### config.mk
export PLATFORM = ihp-sg13g2
export DESIGN_NAME = pipe_ctrl
export DESIGN_NICKNAME = d
export VERILOG_FILES = /design/src/rtl/pipe_pkg.sv /design/src/rtl/perf_cnt.sv /design/src/rtl/pipe_ctrl.sv
export SDC_FILE = /design/constraint.sdc
export NUM_CORES = 1
export LEC_CHECK = 0
export BUFFER_PORTS_ARGS = -buffer_cell sg13g2_buf_4
export CAP_MARGIN = 20
export CORE_UTILIZATION = 56
export DETAILED_ROUTE_END_ITERATION = 16
export PLACE_DENSITY = 0.83
export REMOVE_ABC_BUFFERS = 1
export SLEW_MARGIN = 25
export SYNTH_ARGS = -nofsm -noshare
export SYNTH_HDL_FRONTEND = slang
export SYNTH_SLANG_ARGS = --single-unit
### constraint.sdc
create_clock -name clk_i -period 3.2 [get_ports clk_i]
set_input_delay 0.32 -clock clk_i [delete_from_list [all_inputs] [get_ports clk_i]]
set_output_delay 0.32 -clock clk_i [all_outputs]
set_load 0.005 [all_outputs]
### src/rtl/pipe_pkg.sv
// Shared types for the pipeline controller and the hazard detector:
// stall codes, strobe bundle and the stall-code decoder.
package pipe_pkg;

  typedef enum logic [1:0] {
    STALL_NONE    = 2'b00,
    STALL_DATA    = 2'b01,
    STALL_CTRL    = 2'b10,
    STALL_DATA_IF = 2'b11
  } stall_e;

  localparam logic [31:0] NOP_INSN = 32'h0000_0013;

  typedef struct packed {
    logic pc_en;
    logic if_id_en;
    logic if_id_flush;
    logic id_ex_flush;
  } strobe_t;

  localparam strobe_t STROBE_RUN     = '{pc_en: 1'b1, if_id_en: 1'b1, if_id_flush: 1'b0, id_ex_flush: 1'b0};
  localparam strobe_t STROBE_DATA    = '{pc_en: 1'b0, if_id_en: 1'b0, if_id_flush: 1'b0, id_ex_flush: 1'b1};
  localparam strobe_t STROBE_CTRL    = '{pc_en: 1'b1, if_id_en: 1'b1, if_id_flush: 1'b1, id_ex_flush: 1'b1};
  localparam strobe_t STROBE_DATA_IF = '{pc_en: 1'b0, if_id_en: 1'b1, if_id_flush: 1'b1, id_ex_flush: 1'b0};
  localparam strobe_t STROBE_RESET   = '{pc_en: 1'b0, if_id_en: 1'b0, if_id_flush: 1'b1, id_ex_flush: 1'b1};

  function automatic strobe_t decode_stall(input stall_e code);
    strobe_t s;
    s = STROBE_RUN;
    case (code)
      STALL_NONE:    s = STROBE_RUN;
      STALL_DATA:    s = STROBE_DATA;
      STALL_CTRL:    s = STROBE_CTRL;
      STALL_DATA_IF: s = STROBE_DATA_IF;
      default:       s = STROBE_RUN;
    endcase
    return s;
  endfunction

endpackage

### src/rtl/perf_cnt.sv
// Wrapping performance counter; a clear beats an increment in the same cycle.
module perf_cnt #(
  parameter int CNT_WIDTH = 32
) (
  input  logic                 clk_i,
  input  logic                 rst_i,
  input  logic                 inc_i,
  input  logic                 clr_i,
  output logic [CNT_WIDTH-1:0] cnt_o
);

  always_ff @(posedge clk_i or posedge rst_i) begin
    if (rst_i) begin
      cnt_o <= '0;
    end else if (clr_i) begin
      cnt_o <= '0;
    end else if (inc_i) begin
      cnt_o <= cnt_o + CNT_WIDTH'(1);
    end
  end

endmodule

### src/rtl/pipe_ctrl.sv
// Pipeline controller: decodes hazard stall codes into PC / IF-ID / ID-EX
// strobes, tracks per-stage valid bits and keeps the performance counters.
module pipe_ctrl
  import pipe_pkg::*;
#(
  parameter int CNT_WIDTH = 32
) (
  input  logic                 clk_i,
  input  logic                 rst_i,
  input  logic [1:0]           stall_i,
  input  logic                 cnt_clr_i,
  output logic                 pc_en_o,
  output logic                 if_id_en_o,
  output logic                 if_id_flush_o,
  output logic                 id_ex_flush_o,
  output logic                 id_vld_o,
  output logic                 ex_vld_o,
  output logic                 mem_vld_o,
  output logic                 wb_vld_o,
  output logic                 retire_o,
  output logic [CNT_WIDTH-1:0] cycle_cnt_o,
  output logic [CNT_WIDTH-1:0] instret_cnt_o,
  output logic [CNT_WIDTH-1:0] dstall_cnt_o,
  output logic [CNT_WIDTH-1:0] flush_cnt_o
);

  stall_e  code;
  strobe_t strb;
  logic    id_q, ex_q, mem_q, wb_q;
  logic    dstall_inc, flush_inc;

  assign code = stall_e'(stall_i);

  // Reset forces a frozen PC and bubbles into both pipeline registers.
  always_comb begin
    strb = decode_stall(code);
    if (rst_i) begin
      strb = STROBE_RESET;
    end
  end

  assign pc_en_o       = strb.pc_en;
  assign if_id_en_o    = strb.if_id_en;
  assign if_id_flush_o = strb.if_id_flush;
  assign id_ex_flush_o = strb.id_ex_flush;

  always_ff @(posedge clk_i or posedge rst_i) begin
    if (rst_i) begin
      id_q  <= 1'b0;
      ex_q  <= 1'b0;
      mem_q <= 1'b0;
      wb_q  <= 1'b0;
    end else begin
      id_q  <= strb.if_id_flush ? 1'b0 : (strb.if_id_en ? 1'b1 : id_q);
      ex_q  <= strb.id_ex_flush ? 1'b0 : id_q;
      mem_q <= ex_q;
      wb_q  <= mem_q;
    end
  end

  assign id_vld_o  = id_q;
  assign ex_vld_o  = ex_q;
  assign mem_vld_o = mem_q;
  assign wb_vld_o  = wb_q;
  assign retire_o  = wb_q;

  assign dstall_inc = (code == STALL_DATA) || (code == STALL_DATA_IF);
  assign flush_inc  = (code == STALL_CTRL);

  perf_cnt #(.CNT_WIDTH(CNT_WIDTH)) u_cycle_cnt (
    .clk_i(clk_i), .rst_i(rst_i), .inc_i(1'b1), .clr_i(cnt_clr_i), .cnt_o(cycle_cnt_o)
  );

  perf_cnt #(.CNT_WIDTH(CNT_WIDTH)) u_instret_cnt (
    .clk_i(clk_i), .rst_i(rst_i), .inc_i(wb_q), .clr_i(cnt_clr_i), .cnt_o(instret_cnt_o)
  );

  perf_cnt #(.CNT_WIDTH(CNT_WIDTH)) u_dstall_cnt (
    .clk_i(clk_i), .rst_i(rst_i), .inc_i(dstall_inc), .clr_i(cnt_clr_i), .cnt_o(dstall_cnt_o)
  );

  perf_cnt #(.CNT_WIDTH(CNT_WIDTH)) u_flush_cnt (
    .clk_i(clk_i), .rst_i(rst_i), .inc_i(flush_inc), .clr_i(cnt_clr_i), .cnt_o(flush_cnt_o)
  );

endmodule

==> results.cfg, run 1 <==
[run_status]
status = finished, violations left
failed_checks = max-fanout violations

[sta]
fin_crit_sh_pct = 55.51
tightest_slew_ns = 0.4749
setup_violations = 0
relSlewSlack_pct = 81.06
fanout_violations = 1
hold_violations = 0
slew_violations = 0
rsz0062_at_grt = false
fin_tns_setup_ns = 0
worst_slack_ns = 1.424
period_minus_slack_ns = 1.776
max_freq_ghz = 0.5630
fin_skew_ns = 0.005222

[layout]
drive_gt1_share_pct = 22.55
nFillCells = 820
fin_nets = 881
area.growth.synth_to_final_pct = 30.25
final_cell_mix = 141 x buf_4, 140 x nor2_1, 132 x dfrbpq_1, 75 x xor2_1, 51 x buf_1
diodes = 0
mostFrequentLayoutCell = buf_4
final_area_um2 = 15500
final_cells = 878

[clocking]
clockBufferDepth = 3
cts_resized = 0
cts_hold_buffers = 0
cts_root_buf = buf_8
cts_tree = done
cts_buffers = 49
htree_num_levels = 5
clk_latency_ns = 0.36
clkTransAtPathRegs_ns = 0.02
clock_sinks = 132
cts_setup_buffers = 0

[route]
viasPerCell = 5.960
wl_per_cell_um = 26.16
drt_iter0_drc = 272
wl_metal4_um = 428
drt-total-wl_mm = 22.97
topRoutingLayerUsed = Metal4
route.layer.metal2.wl_mm = 12.81
wl_metal3_mm = 9.733
vias = 5233
post-route-drc-count = 0
dr.pass1.iters = 4
postRouteAntennaNets = 0

[place]
gp_congestion = 0.5814
place_ws_ns = 1.313
dp.cells = 825
placed_cell_area_um2 = 13970
io_buffer_count = 141
hpwl_mm = 17.17

[global_routing]
grt.total_usage_pct = 9.607
grt_pass1_wl_mm = 37.23
antenna_found_initial = 0
first_global_vias = 5455
grt_max_degree = 17
grt_overflow = 0

[yosys]
syn_area_per_cell_um2 = 17.87
synthCells = 666
syn_area_um2 = 11900
synth_cell_types = 31
ys_seq_area_share_pct = 54.35
ys_ff_latch = 132
synth_warnings = 1

[floorplan]
coreArea_um2 = 20890
initial_utilization_pct = 56.96
rows = 38
die_x_um = 180.8
taps = 0
fp.dieH_um = 180.8
die-area_um2 = 32680
io_pins = 142

[critical_path]
cp_num_buf_inv = 0
start_kind = flop
cp_max_fo = 7
crit_path_start = u_flush_cnt.cnt_o[9]
crit_required_ns = 3.44
cp_common_cell = nand4_1
r2r-start = u_flush_cnt.cnt_o[9]
critical_path.top_delay_family = simple AND/OR/NAND/NOR gates
path_class = flop to flop
end_kind = flop
cp_data_arrival_time_ns = 2.02
path_cells = nand4_1 -> nor4_2 -> nand4_1 -> nor3_2 -> mux2_1
crit_path_top_delay_cell = nand4_1
max_stage_delay_ns = 0.39

[worst_hold_path]
hold_path_class = primary input to flop
min_from = stall_i[0]

[pwr]
p_leak_nw = 475.3
cellPowerDensity_nw_per_um2 = 284.4
max-vdd-ir-drop_v = 0.003631
swShare_pct = 14.79
intPower_mw = 3.756
clkPwrFrac_pct = 47.1
switchingPower_mw = 0.6519
p_seq_share_pct = 51.1
p_comb_share_pct = 1.8

[job]
maxCapViolations = 0
==> cell usage after synthesis <==
cell,instances,area share [%]
a21oi_1,4,0.30
nand4_1,39,3.6
nor2b_2,1,0.11
and3_1,6,0.64
and4_1,14,1.7
nor4_1,11,1.0
nor2_1,140,8.5
or2_1,2,0.15
or3_1,2,0.21
mux2_1,5,0.76
o21ai_1,6,0.46
nand3_1,38,2.9
nand3b_1,3,0.32
nand2b_1,3,0.23
or4_1,1,0.12
xnor2_1,39,4.8
dlygate4sd2_1,1,0.12
nand2_1,49,3.0
buf_2,3,0.23
buf_1,21,1.3
nor2b_1,8,0.61
buf_8,3,0.59
nor4_2,3,0.55
dfrbpq_1,132,54
a21o_1,2,0.21
and2_1,15,1.1
xor2_1,75,9.1
buf_4,6,0.73
inv_1,17,0.78
nor3_2,3,0.41
nor3_1,14,1.1
==> registers in the layout (all words and copies together) (netlist names) <==
register / flops
u_flush_cnt.cnt_o: 32
u_dstall_cnt.cnt_o: 32
id_vld_o: 1
mem_vld_o: 1
u_cycle_cnt.cnt_o: 32
retire_o: 1
u_instret_cnt.cnt_o: 32
ex_vld_o: 1
==> final cells by class <==
type | instances | area (um2) | area share (%)
Timing Repair Buffer | 193 | 2426 | 15.65
Multi-Input combinational cell | 483 | 4988 | 32.18
Clock buffer | 49 | 1504 | 9.705
Inverter | 17 | 92.53 | 0.5971
Sequential cell | 132 | 6467 | 41.72
Clock inverter | 4 | 21.77 | 0.1405
==> kinds of logic (layout without fill, tap and decap cells) <==
logic type | Yosys count | count (layout) | share of synthesized area [%]
simple gates | 352 | 352 | 26.27
flops | 132 | 132 | 54.35
xor+xnor | 114 | 114 | 13.91
buf+inv | 51 | 263 | 3.736
compound gates | 12 | 12 | 0.9759
mux | 5 | 5 | 0.7624
==> worst reg2reg max path: cells and delay by family, from the launching register on <==
| kind | cells | stage delay, ns |
|---|---|---|
| mux | 1 | 0.18 |
| simple gates | 4 | 1.24 |
| flops | 1 | 0.24 |
==> metrics by stage <==
stage / hold slack, ns / power [mW] / utilization, %
floorplan: 0.2003 / 2.307 / -
global placement: 0.1989 / 2.346 / 66.88
detailed placement: 0.2004 / 2.349 / 66.88
CTS: 0.1303 / 4.429 / 74.19
global route: 0.1320 / 4.528 / 74.19
finish: 0.1465 / 4.408 / 74.19
==> path summary, 6_finish.rpt <==
kind	endpoint	slack, ns	cells after the start
hold reg to reg	retire_o	0.21	0
setup reg to reg	u_flush_cnt.cnt_o[31]	1.42	5
hold / removal	id_vld_o	0.15	2
min in group asynchronous	mem_vld_o	0.32	2
setup / recovery	u_flush_cnt.cnt_o[31]	1.42	5
max in group asynchronous	u_instret_cnt.cnt_o[28]	1.92	6
==> layer usage <==
metal,GRT usage (%),vias to the layer above
Metal2,25.80,2364
Metal1,-,2755
Metal4,0.04102,0
Metal3,13.98,114
Metal5,0,-
==> power by group through the flow <==
stage                     Combinational [mW]  Clock [mW]  Sequential, mW
after floorplan                       0.0269           0            2.28
after global placement                0.0758           0            2.27
after detailed placement              0.0786           0            2.27
after CTS                             0.0789        2.10            2.25
after global routing                  0.0860        2.19            2.25
final                                 0.0780        2.08            2.25
No activity file was read; power rests on OpenSTA's default activity.
==> inputs of run 2 (changes only) <==
- CORE_UTILIZATION: 56 -> 50
- PLACE_DENSITY: 0.83 -> 0.78
- clock period: 3.2 -> 1.55 ns (I/O delays scaled with it)
==> run 2 against run 1 <==
  * Worst hold slack got worse by 0.13 ns
  * Count of clock-buffer cells in the layout unchanged
  * Combinational power is 120% higher
  * Largest power group unchanged
  * Critical endpoint is now u_flush_cnt.cnt_o[25]
  * The flow still finishes with violations (max-fanout violations)
==> results.cfg, run 2 (synthesized netlist as in run 1, its figures left out) <==
[clocking]
clockBufferDepth = 3
cts_resized = 0
cts_buffers = 49
cts_tree = done
htree_num_levels = 5
clock_sinks = 132
clkTransAtPathRegs_ns = 0.02
clk_latency_ns = 0.37
cts_root_buf = buf_8

[route]
drt-total-wl_mm = 23.58
vias = 5282
postRouteAntennaNets = 0
viasPerCell = 5.869
post-route-drc-count = 0
wl_per_cell_um = 26.20
dr.pass1.iters = 4
drt_iter0_drc = 238

[global_routing]
first_global_vias = 5463
grt.total_usage_pct = 8.970
grt_pass1_wl_mm = 37.45
antenna_found_initial = 0
grt_max_degree = 17
grt_overflow = 0

[run_status]
failed_checks = max-fanout violations
status = finished, violations left

[critical_path]
max_stage_delay_ns = 0.28
end_kind = flop
cp_common_cell = and4_1
path_class = flop to flop
cp_max_fo = 7
crit_required_ns = 1.80
cp_data_arrival_time_ns = 1.70
path_cells = and4_1 -> and4_1 -> buf_1 -> buf_8 -> nand4_1 -> xor2_1 -> nor2_1
start_kind = flop
crit_path_top_delay_cell = and4_1

[sta]
slew_violations = 0
fin_skew_ns = 0.007467
tightest_slew_ns = 0.3180
rsz0062_at_grt = false
fin_crit_sh_pct = 93.68
max_freq_ghz = 0.6887
hold_violations = 0
setup_violations = 0
relSlewSlack_pct = 87.32
period_minus_slack_ns = 1.452
fanout_violations = 1

[layout]
mostFrequentLayoutCell = buf_4
final_area_um2 = 15710
diodes = 0
final_cells = 900
fin_nets = 903
final_cell_mix = 141 x buf_4, 140 x nor2_1, 132 x dfrbpq_1, 75 x xor2_1, 65 x buf_1
area.growth.synth_to_final_pct = 32.02
nFillCells = 1054
final-seq-area_um2 = 6467
drive_gt1_share_pct = 22.78
multi_input_area_um2 = 4988

[job]
maxCapViolations = 0

[floorplan]
die_x_um = 189.3
coreArea_um2 = 23220
io_pins = 142
rows = 40
taps = 0
initial_utilization_pct = 51.23
fp.dieH_um = 189.3
die-area_um2 = 35820

[place]
io_buffer_count = 141
gp_congestion = 0.5645
hpwl_mm = 17.68
dp.cells = 845
placed_cell_area_um2 = 14160

[pwr]
max-vdd-ir-drop_v = 0.005126
p_leak_nw = 597.9
cellPowerDensity_nw_per_um2 = 582.6

[worst_hold_path]
hold_path_class = primary input to flop
==> run 2: worst paths after layout <==
kind	start	end	slack, ns	depth (start not counted)
max	u_flush_cnt.cnt_o[5]	u_flush_cnt.cnt_o[25]	0.1	7
max reg2reg	u_flush_cnt.cnt_o[5]	u_flush_cnt.cnt_o[25]	0.1	7
min reg2reg	ex_vld_o	mem_vld_o	0.21	0
min in group asynchronous	rst_i	mem_vld_o	0.29	3
min	stall_i[1]	id_vld_o	0.01	3
max in group asynchronous	rst_i	u_dstall_cnt.cnt_o[10]	0.88	4
==> run 2: per-layer routing <==
layer	track usage [%]	share of wire (%)	vias to the layer above	wire length (um)
Metal1	-	-	2800	-
Metal2	23.67	56	2391	13170
Metal4	0.01245	1.7	0	395
Metal3	13.36	42	91	10010
Metal5	0	0	-	0
==> run 2: critical path: cells and delay by family (launching register included) <==
kind / cells / cell delay [ns]
simple gates: 4 / 0.68
flops: 1 / 0.23
xor+xnor: 1 / 0.14
buf+inv: 2 / 0.29
==> run 2: cell type report <==
type	instances	share of cell area (%)
Clock inverter	4	0.1386
Multi-Input combinational cell	483	31.75
Clock buffer	49	9.575
Sequential cell	132	41.16
Inverter	17	0.5890
Timing Repair Buffer	215	16.78
==> run 2: through the flow <==
stage / setup TNS, ns / utilization (%) / power [mW] / hold slack (ns) / setup WS, ns
after CTS: 0 / 67.61 / 9.181 / 0.003015 / 0.09089
after floorplan: -141.09 / - / 4.762 / 0.2003 / -1.069
after global routing: 0 / 67.64 / 9.383 / 0.004098 / 0.002882
final: 0 / 67.64 / 9.151 / 0.01341 / 0.09790
after detailed placement: 0 / 60.97 / 4.861 / 0.2033 / 0.1153
after global placement: 0 / 60.97 / 4.852 / 0.2009 / 0.1971
==> run 2: timing repair <==
item                       4_1_cts  5_1_grt
hold endpoints to repair         2        0
setup buffers                    0        1
hold buffers                     1        0
setup endpoints to repair        0        1
==> run 2: where the power goes <==
| group | internal [mW] | switching, mW |
|---|---|---|
| Combinational | 0.0664 | 0.107 |
| Sequential | 4.64 | 0.0150 |
| Clock | 3.06 | 1.26 |
| Total | 7.77 | 1.39 |
==> inputs of run 3 (changes only) <==
- clock period: 1.55 -> 1.32 ns (I/O delays scaled with it)
==> run 3 against run 2 <==
  * The run ends with max-fanout violations, negative setup slack unresolved
  * Global-route usage increased by 0.23 points
  * Largest power group unchanged
  * Wire length increased by 3.9%
  * Maximum frequency increased by 6.1%
  * Sequential cell count unchanged
==> results.cfg, run 3 (synthesized netlist as in run 1, its figures left out) <==
[run_status]
status = finished, violations left
failed_checks = max-fanout violations, negative setup slack

[route]
drt_iter0_drc = 423
post-route-drc-count = 0
wl_metal3_mm = 10.49
wl_metal4_um = 542
vias = 5652
route.layer.metal2.wl_mm = 13.44
postRouteAntennaNets = 0
wl_per_cell_um = 25.25
viasPerCell = 5.827
drt-total-wl_mm = 24.49
dr.pass1.iters = 5

[clocking]
clkTransAtPathRegs_ns = 0.03
cts_buffers = 49
clk_latency_ns = 0.37
clockBufferDepth = 3
clock_sinks = 132
cts_root_buf = buf_8
htree_num_levels = 5
cts_tree = done

[critical_path]
end_kind = flop
cp_data_arrival_time_ns = 1.62
start_kind = flop
path_cells = and4_2 -> nand4_1 -> buf_1 -> nor3_1 -> xnor2_1 -> nor2_1
cp_num_buf_inv = 1
critical_path.top_delay_family = simple AND/OR/NAND/NOR gates
path_class = flop to flop
crit_path_top_delay_cell = and4_2
cp_max_fo = 7
max_stage_delay_ns = 0.25
crit_required_ns = 1.57

[floorplan]
taps = 0
initial_utilization_pct = 51.23
fp.dieH_um = 189.3
io_pins = 142
coreArea_um2 = 23220
rows = 40
die_x_um = 189.3
die-area_um2 = 35820

[pwr]
switchingPower_mw = 1.622
max-vdd-ir-drop_v = 0.008073
clkPwrFrac_pct = 47.1
intPower_mw = 9.144
swShare_pct = 15.06
p_seq_share_pct = 50.7
p_leak_nw = 566.1
p_comb_share_pct = 2.2
cellPowerDensity_nw_per_um2 = 654.9

[layout]
area.growth.synth_to_final_pct = 38.17
final_area_um2 = 16440
fin_nets = 973
mostFrequentLayoutCell = buf_4
diodes = 0
final_cell_mix = 143 x buf_4, 139 x nor2_1, 129 x dfrbpq_1, 112 x buf_1, 75 x xor2_1
drive_gt1_share_pct = 24.43

[sta]
hold_violations = 0
fin_skew_ns = 0.007207
period_minus_slack_ns = 1.368
rsz0062_at_grt = true
tightest_slew_ns = 0.2542
slew_violations = 0
fin_tns_setup_ns = -0.04814
setup_violations = 1
fin_crit_sh_pct = 103.6
relSlewSlack_pct = 89.86
worst_slack_ns = -0.04814
max_freq_ghz = 0.7309
fanout_violations = 1

[place]
io_buffer_count = 141
hpwl_mm = 18.02
gp_congestion = 0.5673
placed_cell_area_um2 = 14640

[global_routing]
antenna_found_initial = 0
grt_overflow = 0
grt_max_degree = 17
grt.total_usage_pct = 9.199
grt_pass1_wl_mm = 38.45
first_global_vias = 5769

[worst_hold_path]
hold_path_class = primary input to flop

[job]
maxCapViolations = 0
## run 3: cell types whose count changed in the layout (fill, tap and decap cells not counted), sizes merged
cell	change
buf	+67
dlygate4sd3	+3
## run 3: worst register-to-register path: cells and delay by family (launching register included)
family	cells	stage delay, ns
buffers and inverters	1	0.18
xor gates and xnor gates	1	0.18
and+or+nand+nor	4	0.68
DFF	1	0.21
## run 3: metrics by stage
stage / worst slack, ns / power (mW) / hold slack [ns] / utilization [%] / instances
floorplan: -1.276 / 5.592 / 0.1847 / - / 632
global placement: 0.02650 / 5.721 / 0.2107 / 63.02 / 897
detailed placement: -0.01279 / 5.729 / 0.2061 / 63.02 / 897
CTS: 0.002728 / 10.80 / 0.05295 / 69.88 / 954
global route: -0.1289 / 11.03 / 0.06819 / 70.79 / 970
finish: -0.04814 / 10.77 / 0.08174 / 70.79 / 970
## run 3: repair_timing
| item | in CTS | in global routing |
|---|---|---|
| hold buffers | 4 | 0 |
| pin swaps | 1 | 14 |
| endpoints found under the hold margin | 5 | 0 |
| setup endpoints to repair | 4 | 55 |
| gates resized for setup | 1 | 18 |
| setup buffers | 0 | 16 |
## run 3: final cells by class
class / count / area, um2
clock buffers: 49 / 1504
clock inverters: 4 / 21.77
fillers: 996 / 6784
inverters: 17 / 92.53
multi-input cells: 483 / 5044
flip-flops and latches: 132 / 6472
repair buffers: 285 / 3306
## run 3: path summary, 6_finish.rpt
path | start | slack [ns] | end | depth (start not counted)
max | u_instret_cnt.cnt_o[1] | -0.05 | u_instret_cnt.cnt_o[17] | 6
min | stall_i[0] | 0.08 | id_vld_o | 3
max reg2reg | u_instret_cnt.cnt_o[1] | -0.05 | u_instret_cnt.cnt_o[17] | 6
min reg2reg | mem_vld_o | 0.21 | retire_o | 0
max in group asynchronous | rst_i | 0.35 | u_cycle_cnt.cnt_o[7] | 5
min in group asynchronous | rst_i | 0.58 | u_cycle_cnt.cnt_o[19] | 3
## run 3: routing by layer
metal	vias up	track usage [%]	part of all wire, %
Metal5	-	0	0.094
Metal4	4	0.1619	2.2
Metal3	116	13.81	43
Metal2	2585	23.98	55
Metal1	2947	-	-
## run 3: power groups by stage
stage	combinational, mW	clock (mW)	sequential (mW)
floorplan	0.0652	0	5.53
global placement	0.226	0	5.50
detailed placement	0.233	0	5.50
CTS	0.242	5.10	5.45
global route	0.263	5.31	5.45
finish	0.240	5.07	5.46
